==> src/rtl/aeolus_alu_datapath.sv <==
// aeolus_alu_datapath: operand select, priority-encoded ALU and a registered
// accumulator with overflow flag. The ALU path is combinational; only the
// accumulator and its flag are clocked.
module aeolus_alu_datapath #(
    parameter int unsigned INPUT_DATA_WIDTH  = 4,
    parameter int unsigned OUTPUT_DATA_WIDTH = 8
) (
    input  logic                         clk,
    input  logic                         reset,
    input  logic                         ADD,
    input  logic                         SUB,
    input  logic                         AND,
    input  logic                         OR,
    input  logic                         XOR,
    input  logic                         INV,
    input  logic                         CLR,
    input  logic                         SNZA,
    input  logic                         SNZS,
    input  logic                         SF,
    input  logic [INPUT_DATA_WIDTH-1:0]  A,
    input  logic [INPUT_DATA_WIDTH-1:0]  B,
    input  logic [OUTPUT_DATA_WIDTH-1:0] shiftIn,
    output logic [OUTPUT_DATA_WIDTH-1:0] aluOut,
    output logic                         overflow,
    output logic                         addEff,
    output logic                         accEnable,
    output logic [OUTPUT_DATA_WIDTH-1:0] accOut,
    output logic                         ofFlag
);

    logic [OUTPUT_DATA_WIDTH-1:0] a_ext;
    logic [OUTPUT_DATA_WIDTH-1:0] b_ext;
    logic [OUTPUT_DATA_WIDTH-1:0] in1;
    logic [OUTPUT_DATA_WIDTH-1:0] in2;
    logic [OUTPUT_DATA_WIDTH:0]   sum_ext;
    logic [OUTPUT_DATA_WIDTH:0]   diff_ext;
    logic                         snzs_eff;
    logic                         snza_eff;

    // Conditional-add strobes only count when the shift flag is set
    always_comb begin
        snzs_eff  = SNZS & SF;
        snza_eff  = SNZA & SF;
        addEff    = ADD | snza_eff | snzs_eff;
        accEnable = CLR | addEff | SUB | AND | OR | XOR | INV;
    end

    // Zero-extend register-file operands and pick the ALU inputs
    always_comb begin
        a_ext = '0;
        b_ext = '0;
        a_ext[INPUT_DATA_WIDTH-1:0] = A;
        b_ext[INPUT_DATA_WIDTH-1:0] = B;
        if (snzs_eff) begin
            in1 = accOut;
            in2 = shiftIn;
        end else if (snza_eff) begin
            in1 = accOut;
            in2 = a_ext;
        end else begin
            in1 = a_ext;
            in2 = b_ext;
        end
    end

    // Priority-ordered ALU; the extra MSB of the wide sum/difference is the carry/borrow
    always_comb begin
        sum_ext  = {1'b0, in1} + {1'b0, in2};
        diff_ext = {1'b0, in1} - {1'b0, in2};
        aluOut   = '0;
        overflow = 1'b0;
        if (CLR) begin
            aluOut   = '0;
            overflow = 1'b0;
        end else if (addEff) begin
            aluOut   = sum_ext[OUTPUT_DATA_WIDTH-1:0];
            overflow = sum_ext[OUTPUT_DATA_WIDTH];
        end else if (SUB) begin
            aluOut   = diff_ext[OUTPUT_DATA_WIDTH-1:0];
            overflow = diff_ext[OUTPUT_DATA_WIDTH];
        end else if (AND) begin
            aluOut = in1 & in2;
        end else if (OR) begin
            aluOut = in1 | in2;
        end else if (XOR) begin
            aluOut = in1 ^ in2;
        end else if (INV) begin
            aluOut = ~in1;
        end
    end

    // Accumulator and overflow flag; CLR lands here as an ALU result of zero
    always_ff @(posedge clk) begin
        if (!reset) begin
            accOut <= '0;
            ofFlag <= 1'b0;
        end else if (accEnable) begin
            accOut <= aluOut;
            ofFlag <= overflow;
        end
    end

endmodule

==> config.mk <==
export PLATFORM = ihp-sg13g2
export DESIGN_NAME = aeolus_alu_datapath
export DESIGN_NICKNAME = d
export VERILOG_FILES = /design/src/rtl/aeolus_alu_datapath.sv
export SDC_FILE = /design/constraint.sdc
export NUM_CORES = 1
export LEC_CHECK = 0
export ABC_AREA = 1
export BUFFER_PORTS_ARGS = -buffer_cell sg13g2_buf_4
export CORE_AREA = 30 30 101 104
export DETAILED_ROUTE_END_ITERATION = 6
export DIE_AREA = 0 0 131 134
export PLACE_DENSITY = 0.83
export REMOVE_ABC_BUFFERS = 1
export SLEW_MARGIN = 15
export SYNTH_ARGS = -nofsm -noshare
export SYNTH_HDL_FRONTEND = slang
export SYNTH_SLANG_ARGS = --single-unit
==> constraint.sdc <==
create_clock -name clk -period 3.39 [get_ports clk]
set_input_delay 0.8475 -clock clk [delete_from_list [all_inputs] [get_ports clk]]
set_output_delay 0.8475 -clock clk [all_outputs]
set_load 0.05 [all_outputs]
# --- Yosys cells after proc, flatten, opt, wreduce, memory -nomap -nowiden ---
# Index checks and enable logic that the tools add are counted.
word_totals:
  word_cells: 32
  reg_bits: 9
  out_inout_bits: 20
  input_bits: 28
classes:
  mux: 14
  addsub: 2
  bitwise_logic: 14
ops:
  columns: ["op", "count"]
  rows:
  - ["2-to-1 mux 8 bit", 10]
  - ["adder 8 x 8 -> 9 bit", 1]
  - ["subtractor 8 x 8 -> 9 bit", 1]
  - ["AND 8 bit", 1]
  - ["NOT 8 bit", 1]
  - ["OR 1 bit", 8]
  - ["OR 8 bit", 1]
  - ["bitwise XOR 8 bit", 1]
  - ["2-to-1 mux 4 bit", 1]
  - ["2-to-1 mux 1 bit", 3]
  - ["AND 1 bit", 2]

# --- Depth between registers and ports, before layout ---
# Gate-level depths: netlist of run 1.
logic_depth:
  depth_word: 11
  depth_mapped: 23

# --- Worst setup path before layout of run 1 ---
# Ideal clock, no wire load.
synth_path:
  path_type: "input -> output"
  startpoint: "input SNZA"
  endpoint: "output overflow"
  arrival_time_ps: 2272
  n_path_buf: 1
  required_time_ps: 2543
  stages: 19
  slack_ps: 270
  path_cell_list: "nand2_2 nand2_2 buf_8 o21ai_1 inv_2 xnor2_1 nand2_1 nand2_1 nand2_2 nand2_2 nand2_2 nand2_2 nand2_2 nand2_2 nand2_2 nand2_2 nand2_1 a21o_1 inv_1"
synth_via:
  elab_chain_len: 7
synth_lines:
  columns: ["item", "line", "source"]
  rows:
  - ["from (decl)", "17", "input logic SNZA,"]
  - ["AND 1 bit (*)", "43", "snza_eff = SNZA & SF;"]
  - ["2-to-1 mux 8 bit or 2-to-1 mux 4 bit (tied branches)", "57", "end else if (snza_eff) begin"]
  - ["2-to-1 mux 8 bit", "54", "if (snzs_eff) begin"]
  - ["subtractor 8 x 8 -> 9 bit", "69", "diff_ext = {1'b0, in1} - {1'b0, in2};"]
  - ["2-to-1 mux 1 bit", "78", "end else if (SUB) begin"]
  - ["2-to-1 mux 1 bit (*)", "75", "end else if (addEff) begin"]
  - ["2-to-1 mux 1 bit (*)", "72", "if (CLR) begin"]
  - ["to (decl)", "24", "output logic overflow,"]
# Mark *: on every way between the ends. The rest lies on a longest branch, timed or not.

# --- Worst setup path in the final report of run 1 ---
layout_path:
  startpoint: "input SF"
  endpoint: "output overflow"
layout_via:
  elab_chain_len: 7
layout_lines:
  columns: ["item", "line", "source"]
  rows:
  - ["from (decl)", "19", "input logic SF,"]
  - ["AND 1 bit", "43", null]
  - ["2-to-1 mux 8 bit or 2-to-1 mux 4 bit (tied branches)", "57", null]
  - ["2-to-1 mux 8 bit", "54", null]
  - ["subtractor 8 x 8 -> 9 bit", "69", null]
  - ["2-to-1 mux 1 bit", "78", null]
  - ["2-to-1 mux 1 bit (*)", "75", null]
  - ["2-to-1 mux 1 bit (*)", "72", null]
# Marks and branches as above.

==> impl_metrics.ini, run 1 <==
[status]
status = complete, no violations

[detailed_routing]
drt-wirelength-per-cell_um = 19.9
via_per_inst = 5.16
dr.pass1.iters = 4
drc = 0
drt_iter0_drc = 73
dr_total_vias = 1626
ant_nets = 0
wl_mm = 6.27

[clock_tree]
clk_pin_slew_ns = 0.04
cts_tree = done
cts_buffers = 3
insertion_delay_ns = 0.16
ctsHtreeMaxLevel = 1
numClockSinks = 9
clock_path_buffers = 2
root_buffer = buf_4
holdBufCountCts = 0

[critical_path]
end_kind = output port
r2r_cells = 18
cp_top_family = simple AND/OR/NAND/NOR gates
critPathRequiredTime_ns = 2.54
r2r_end = ofFlag$_SDFFE_PN0P_
crit_cells = 22
cp_max_fo = 5
cp.arrival_ns = 2.42
crit_chain = buf_4, nand2_2, buf_2, inv_1, nand2_1, nand3_1, o21ai_1, xnor2_1, nand2_2, nand2_1, nand2_2, nand2_2, nand2_2, nand2_2, nand2_2, nand2_2, nand2_2, nand2_2, nand2_1, a21o_1, inv_1, buf_8
r2r_slack_ns = 1.79
worst_path_max_delay_cell = xnor2_1
crit_top_cell = nand2_2
path_class = input port to output port
critPathMaxStageDelay_ns = 0.17
reg2reg_from = accOut[1]$_SDFFE_PN0P_
start_kind = input port
worst-path-buf-inv = 5

[cells_and_area]
final_cell_area_mm2 = 0.00335
antenna_cells = 0
final_cells = 315
drive_gt1_share_pct = 28.9
nets = 344
fillCellCount = 297
syn_to_final_growth_pct = 38.8

[floorplanning]
floorplan.die_area_mm2 = 0.0176
rows = 19
taps = 0
core_area_mm2 = 0.00507
io_pins = 48
die_w_um = 131
die_y_um = 134
start_util_pct = 47.7

[pwr]
power.leakage_nw = 128
power_density_mw_per_mm2 = 124
ir_drop_uv = 2160
total_power_uw = 416

[synth]
ys_seq_area_share_pct = 18.3
ys_ff_latch = 9
synth.avg_cell_area_um2 = 10.2
yosysWarnings = 1
syn_area_mm2 = 0.00241
yosys.cell_types.count = 24
synth_cells = 237

[timing]
worst_pin_slew_ns = 0.229
hold_viol_final = 0
timing.final.crit_period_ns = 3.27
fin_tns_setup_ns = 0
max-slew-margin-rel_pct = 90.9
final_max_slew_viol_count = 0
setup_viol = 0
finClkSkew_ns = 0.000379
finalCritPeriodShare_pct = 96.4
drv_fanout = 0
fmax_ghz = 0.306

[placement]
dp.cells = 302
placed_cell_area_mm2 = 0.00321
gp_congestion = 0.517
portBuffers = 47
dp_hpwl_mm = 5.49

[grt]
grt_pass1_vias = 1530
grt_usage_pct = 4.58
grt_pass1_wl_mm = 9.20
grt_overflow = 0
antenna_found_initial = 0
grt_max_degree = 9

[hold_path]
holdCritPathClass = flop to flop
whs_endpoint = ofFlag$_SDFFE_PN0P_
hp-start = ofFlag$_SDFFE_PN0P_
hold_depth = 2

[run]
max_cap_violations = 0
worst register-to-register path, stage delays in order, from the launching register on:
cell and delay [ns]:
dfrbpq_1 0.20, nand2_1 0.06, o21ai_1 0.10, nor2_1 0.09, o21ai_1 0.15, nand2_2 0.09, nand2_1 0.05, nand2_2 0.07
nand2_2 0.04, nand2_2 0.05, nand2_2 0.05, nand2_2 0.05, nand2_2 0.04, nand2_2 0.06, nand2_2 0.04, nand2_1 0.05
a21o_1 0.14, buf_1 0.08, a21oi_2 0.05
cells in the mapped netlist (all sizes together):
cell	count	area [um^2]
nand3b	1	12.7
o21ai	17	154
a221oi	3	43.5
and3	1	12.7
and2	3	27.2
nand2b	12	114
a21o	2	25.4
buf	2	38.1
nor2	9	65.3
tiehi	1	7.26
nor2b	1	9.07
a22oi	1	10.8
nor3	4	36.3
dfrbpq	9	441
nand2	81	693
xnor2	6	87.1
nand3	17	154
inv	43	238
a21oi	24	245
state kept, by name (all words and copies together) (netlist names):
signal	count
accOut	8
ofFlag	1
final cells by class:
cell class                 instances  area (um^2)  share of cell area [%]
timing repair buffer              68          864                    25.8
multi-input combinational        182         1690                    50.6
inverter                          43          238                    7.09
sequential                         9          441                    13.2
tie                                9         65.3                    1.95
clock inverter                     1         5.44                   0.162
clock buffer                       3         43.5                    1.30
power by group:
| part | internal [mW] | total, mW | switching (mW) |
|---|---|---|---|
| Clock | 0.0332 | 0.0551 | 0.0218 |
| Combinational | 0.0839 | 0.205 | 0.121 |
| Sequential | 0.153 | 0.156 | 0.00394 |
metal layers:
layer / global-route usage (%) / wire length (um) / vias to the layer above
Metal5: 0 / 0 / -
Metal4: 0 / 126 / 0
Metal3: 7.17 / 2710 / 33
Metal2: 11.7 / 3430 / 691
Metal1: - / - / 902
through the flow:
| step | utilization (%) | setup WS [ns] | hold WS (ns) |
|---|---|---|---|
| 3_3_place_gp | 63.3 | 0.104 | 0.306 |
| 4_1_cts | 64.3 | 0.0263 | 0.323 |
| 3_5_place_dp | 63.3 | 0.0274 | 0.311 |
| 2_1_floorplan | - | 0.217 | 0.443 |
| 5_1_grt | 66.1 | -0.0204 | 0.341 |
| 6_report | 66.1 | 0.123 | 0.322 |
worst max-delay path by stage:
stage / startpoint / end
after floorplan: SF / aluOut[4]
after global placement: SF / overflow
after global routing: SF / aluOut[4]
after CTS: SF / overflow
after detailed placement: SF / overflow
final: SF / overflow
timing repair:
item                                    4_1_cts  5_1_grt
endpoints found under the setup margin        0        5
gates resized for setup                       0        4
setup buffers                                 0        9
kinds of logic (layout without fill, tap and decap cells):
kind of cell    Yosys count  count (layout)  synth area share, %
flops                     9               9                 18.3
simple gates            129             129                 46.6
compound gates           47              47                 19.8
xor+xnor                  6               6                 3.61
other cells               1               9                0.301
buf+inv                  45             115                 11.4
layout by cell type, fill, tap and decap left out, drive strengths merged:
cell / instances
a21o: 2
a21oi: 24
a221oi: 3
a22oi: 1
and2: 3
and3: 1
buf: 71
dfrbpq: 9
inv: 44
nand2: 81
nand2b: 12
nand3: 17
nand3b: 1
nor2: 9
nor2b: 1
nor3: 4
o21ai: 17
tiehi: 9
xnor2: 6
(Power assumes the default switching activity.)
==> run 2, diff against run 1 <==
--- a/config.mk
+++ b/config.mk
@@ -12,6 +12,7 @@
 export DIE_AREA = 0 0 131 134
 export PLACE_DENSITY = 0.83
 export REMOVE_ABC_BUFFERS = 1
+export SETUP_SLACK_MARGIN = 0.4
 export SLEW_MARGIN = 15
 export SYNTH_ARGS = -nofsm -noshare
 export SYNTH_HDL_FRONTEND = slang
==> run 2 against run 1 <==
The flow now finishes with violations (negative setup slack). Flip-flop and latch count is the same. Wire length increased by 100%. Total power grew 32%. Design area rose by 28%. Worst setup slack worse by 0.30 ns. Via count increased by 65%. Sequential power hardly changed. Register-to-register slack got worse by 1.2 ns. Global-route usage rose by 2.9 points. Combinational power is 59% higher. Sequential share of layout area is 2.9 points lower.
==> impl_metrics.ini, run 2 (synthesis results as in run 1) <==
[grt]
use_metal3_pct = 9.30
grt_usage_pct = 7.49
busiest_layer = Metal2
grt_overflow = 0
antenna_found_initial = 0
grt_pass1_vias = 2201
metal4_usage_pct = 1.56
grt_max_degree = 9
grt_pass1_wl_mm = 15.1
use_metal2_pct = 20.9

[pwr]
seqPwrFrac_pct = 28.8
power.leakage_nw = 102
internal-power_uw = 330
total_power_uw = 548
ir_drop_uv = 2870
power_density_mw_per_mm2 = 128
sw_frac_of_total_pct = 39.9
switching_power_uw = 219
power.share.clock_pct = 11.7
p_comb_share_pct = 59.5

[floorplanning]
rows = 19
core_area_mm2 = 0.00507
die_y_um = 134
io_pins = 48
die_w_um = 131
floorplan.die_area_mm2 = 0.0176
taps = 0
start_util_pct = 47.7

[timing]
finClkSkew_ns = 0.00158
drv_fanout = 0
final_max_slew_viol_count = 0
fin_ws_ns = -0.180
max-slew-margin-rel_pct = 88.6
hold_viol_final = 0
whs_ns = 0.377
timing.final.crit_period_ns = 3.57
finalCritPeriodShare_pct = 105
worst_pin_slew_ns = 0.285
fmax_ghz = 0.280
rsz0062_at_grt = true
setup_viol = 10

[critical_path]
cp_top_family = buffers and inverters
end_kind = flop
crit_top_cell = buf_1
cp_max_fo = 7
cp.arrival_ns = 3.61
worst_path_max_delay_cell = nand2_1
path_class = input port to flop
startpoint = SNZS
worst-path-buf-inv = 20
critPathRequiredTime_ns = 3.43
reg2reg_from = accOut[1]$_SDFFE_PN0P_
start_kind = input port
critPathMaxStageDelay_ns = 0.15

[detailed_routing]
dr_total_vias = 2677
dr.pass1.iters = 4
wl_mm = 12.8
ant_nets = 0
drt-wirelength-per-cell_um = 31.3
drt_iter0_drc = 307
via_per_inst = 6.56
drc = 0

[clock_tree]
holdBufCountCts = 0
clk_pin_slew_ns = 0.05
ctsHtreeMaxLevel = 1
numClockSinks = 9
cts_tree = done
clock_path_buffers = 2
cts_buffers = 3
insertion_delay_ns = 0.17
root_buffer = buf_4

[cells_and_area]
fillCellCount = 148
multi_input_area_mm2 = 0.00177
reg_top3 = accOut: 8 flops, ofFlag: 1 flops
syn_to_final_growth_pct = 77.7
nets = 437
drive_gt1_share_pct = 32.4
final_cell_mix = buf_1, nand2_2, buf_4
regArea_um2 = 441
final_common_cell = buf_1
antenna_cells = 0
fin_util_pct = 84.7
largest-register = accOut
largest_reg_flops = 8

[placement]
dp_hpwl_mm = 5.49
gp_congestion = 0.517
portBuffers = 47

[run]
max_cap_violations = 0

[hold_path]
holdCritPathClass = flop to flop
hp-start = accOut[0]$_SDFFE_PN0P_

[status]
violations = negative setup slack
status = finished, violations left
## run 2: cell count changes in the layout (fill, tap and decap cells not counted), moves of 2 or more
cell	before	now
buf_1	18	95
a21oi_2	5	9
nand2_1	51	40
inv_2	2	9
nand2_2	30	41
buf_2	2	14
a21oi_1	19	15
and2_2	0	2
inv_1	42	35
and2_1	3	1
buf_4	49	41
buf_8	2	13
## run 2: worst min-delay path: stages (launching register included)
cell      delay [ns]
dfrbpq_1        0.22
nand2_1         0.06
a21oi_1         0.06
## run 2: final timing paths
kind,endpoint,slack (ns),depth (start not counted)
min reg2reg,accOut[0]$_SDFFE_PN0P_,0.38,2
min,accOut[0]$_SDFFE_PN0P_,0.38,2
max,accOut[7]$_SDFFE_PN0P_,-0.18,33
max reg2reg,accOut[1]$_SDFFE_PN0P_,0.60,31
## run 2: what timing repair did
action | 4_1_cts | 5_1_grt
endpoints found under the setup margin | 8 | 12
gates resized for setup | 35 | 24
pin swaps | 16 | 10
setup buffers | 90 | 12
## run 2: per-stage QoR
stage               setup slack [ns]  cell area, um^2  cells  setup TNS, ns
floorplan                      0.217             2430    243              0
CTS                            0.239             4130    396              0
global route                  -0.370             4290    408          -1.99
global placement               0.104             3210    302              0
finish                        -0.180             4290    408         -0.812
detailed placement            0.0274             3210    302              0
## run 2: final cells by class
class	instances	area share, %
Multi-Input combinational cell	182	41.1
Timing Repair Buffer	161	40.1
Tie cell	9	1.52
Sequential cell	9	10.3
Clock buffer	3	1.01
Inverter	43	5.84
Clock inverter	1	0.127
## run 2: power by group through the flow
stage | Clock, mW | Sequential (mW) | Combinational (mW)
after floorplan | 0 | 0.168 | 0.117
after global placement | 0 | 0.158 | 0.195
after detailed placement | 0 | 0.158 | 0.197
after CTS | 0.0552 | 0.157 | 0.270
after global routing | 0.0654 | 0.158 | 0.341
final | 0.0640 | 0.158 | 0.326
## run 2: layer usage
metal,vias to the layer above,wire length (um)
Metal5,-,85
Metal4,12,3050
Metal3,384,4400
Metal2,1190,5220
Metal1,1091,-
==> run 3, diff against run 2 <==
--- a/config.mk
+++ b/config.mk
@@ -11,6 +11,7 @@
 export DETAILED_ROUTE_END_ITERATION = 6
 export DIE_AREA = 0 0 131 134
 export PLACE_DENSITY = 0.83
+export RECOVER_POWER = 100
 export REMOVE_ABC_BUFFERS = 1
 export SETUP_SLACK_MARGIN = 0.4
 export SLEW_MARGIN = 15
==> run 3 against run 2 <==
Utilization fell by 1.0 points. Largest power group unchanged. Sequential power barely moved. Via count grew 0.82%. Critical path type unchanged. The run still ends with negative setup slack unresolved.
==> impl_metrics.ini, run 3 (synthesis results as in run 1) <==
[status]
status = finished, violations left
violations = negative setup slack

[timing]
fmax_ghz = 0.280
finClkSkew_ns = 0.00257
finalCritPeriodShare_pct = 105
whs_ns = 0.373
setup_viol = 10
fin_tns_setup_ns = -0.827
final_max_slew_viol_count = 0
rsz0062_at_grt = true
worst_pin_slew_ns = 0.285
hold_viol_final = 0
timing.final.crit_period_ns = 3.58
drv_fanout = 0
fin_ws_ns = -0.185
max-slew-margin-rel_pct = 88.6

[clock_tree]
insertion_delay_ns = 0.17
clk_pin_slew_ns = 0.05
holdBufCountCts = 0
cts_tree = done
cts_buffers = 3
root_buffer = buf_4
numClockSinks = 9
ctsHtreeMaxLevel = 1
clock_path_buffers = 2

[cells_and_area]
reg_top3 = accOut: 8 flops, ofFlag: 1 flops
syn_to_final_growth_pct = 75.6
nets = 437
fin_util_pct = 83.7
final_common_cell = buf_1
largest-register = accOut
antenna_cells = 0
final_cell_mix = buf_1, nand2_2, nand2_1
largest_reg_flops = 8
drive_gt1_share_pct = 30.6
fillCellCount = 155

[critical_path]
worst_path_max_delay_cell = nand2_1
path_class = input port to flop
critPathRequiredTime_ns = 3.43
reg2reg_from = accOut[1]$_SDFFE_PN0P_
start_kind = input port
cp.arrival_ns = 3.62
end_kind = flop
cp_max_fo = 7
crit_top_cell = buf_1
r2r_cells = 31
critPathMaxStageDelay_ns = 0.15
startpoint = SNZS

[placement]
gp_congestion = 0.517
dp_hpwl_mm = 5.49
portBuffers = 47
dp_slack_ns = 0.0274

[floorplanning]
floorplan.die_area_mm2 = 0.0176
die_w_um = 131
taps = 0
die_y_um = 134
io_pins = 48
core_area_mm2 = 0.00507
rows = 19
start_util_pct = 47.7

[detailed_routing]
ant_nets = 0
drt-wirelength-per-cell_um = 31.3
dr_total_vias = 2699
drc = 0
via_per_inst = 6.62
wl_mm = 12.8
dr.pass1.iters = 4
drt_iter0_drc = 322

[grt]
use_metal3_pct = 9.30
grt_pass1_wl_mm = 15.1
grt_pass1_vias = 2201
antenna_found_initial = 0
use_metal2_pct = 20.9
metal4_usage_pct = 1.56
grt_max_degree = 9
grt_overflow = 0
busiest_layer = Metal2
grt_usage_pct = 7.49

[pwr]
ir_drop_uv = 2850
power_density_mw_per_mm2 = 129
power.leakage_nw = 103
total_power_uw = 545

[hold_path]
hold_depth = 2
hp-start = accOut[0]$_SDFFE_PN0P_
holdCritPathClass = flop to flop

[run]
max_cap_violations = 0
==> run 3: cell type report <==
cell class,count,area [um^2],share of cell area (%)
Tie cell,9,65.3,1.54
Clock inverter,1,5.44,0.128
Timing Repair Buffer,161,1670,39.4
Clock buffer,3,43.5,1.03
Inverter,43,250,5.91
Sequential cell,9,441,10.4
Multi-Input combinational cell,182,1770,41.6
==> run 3: repair_timing <==
item | 4_1_cts | 5_1_grt
hold endpoints to repair | 0 | 0
gates resized for setup | 35 | 24
setup endpoints to repair | 8 | 12
setup buffers | 90 | 12
cloned | 0 | 0
pin swaps | 16 | 10
==> run 3: worst paths after layout <==
kind	slack (ns)	end
worst min register to register	0.37	accOut[0]$_SDFFE_PN0P_
worst min-delay path	0.37	accOut[0]$_SDFFE_PN0P_
worst max register to register	0.61	accOut[1]$_SDFFE_PN0P_
worst max-delay path	-0.19	accOut[7]$_SDFFE_PN0P_
==> run 3: critical path, delay by kind of cell <==
kind            cells  cell delay, ns
compound gates      5            0.48
simple gates        8            0.74
buf+inv            20            1.52
==> run 3: power by group <==
part	switching (mW)	internal [mW]
clock network	0.0311	0.0335
registers	0.00557	0.152
logic	0.182	0.141
total	0.219	0.326
==> run 3: metal layers <==
metal,part of all wire (%),wire (um),vias to the layer above
Metal5,0.78,100,-
Metal4,24,3050,17
Metal3,34,4390,397
Metal2,41,5210,1195
Metal1,-,-,1090
==> run 3: stage by stage <==
step	instances	cell area [um^2]
floorplan	243	2430
global placement	302	3210
detailed placement	302	3210
CTS	396	4130
global route	408	4240
finish	408	4240
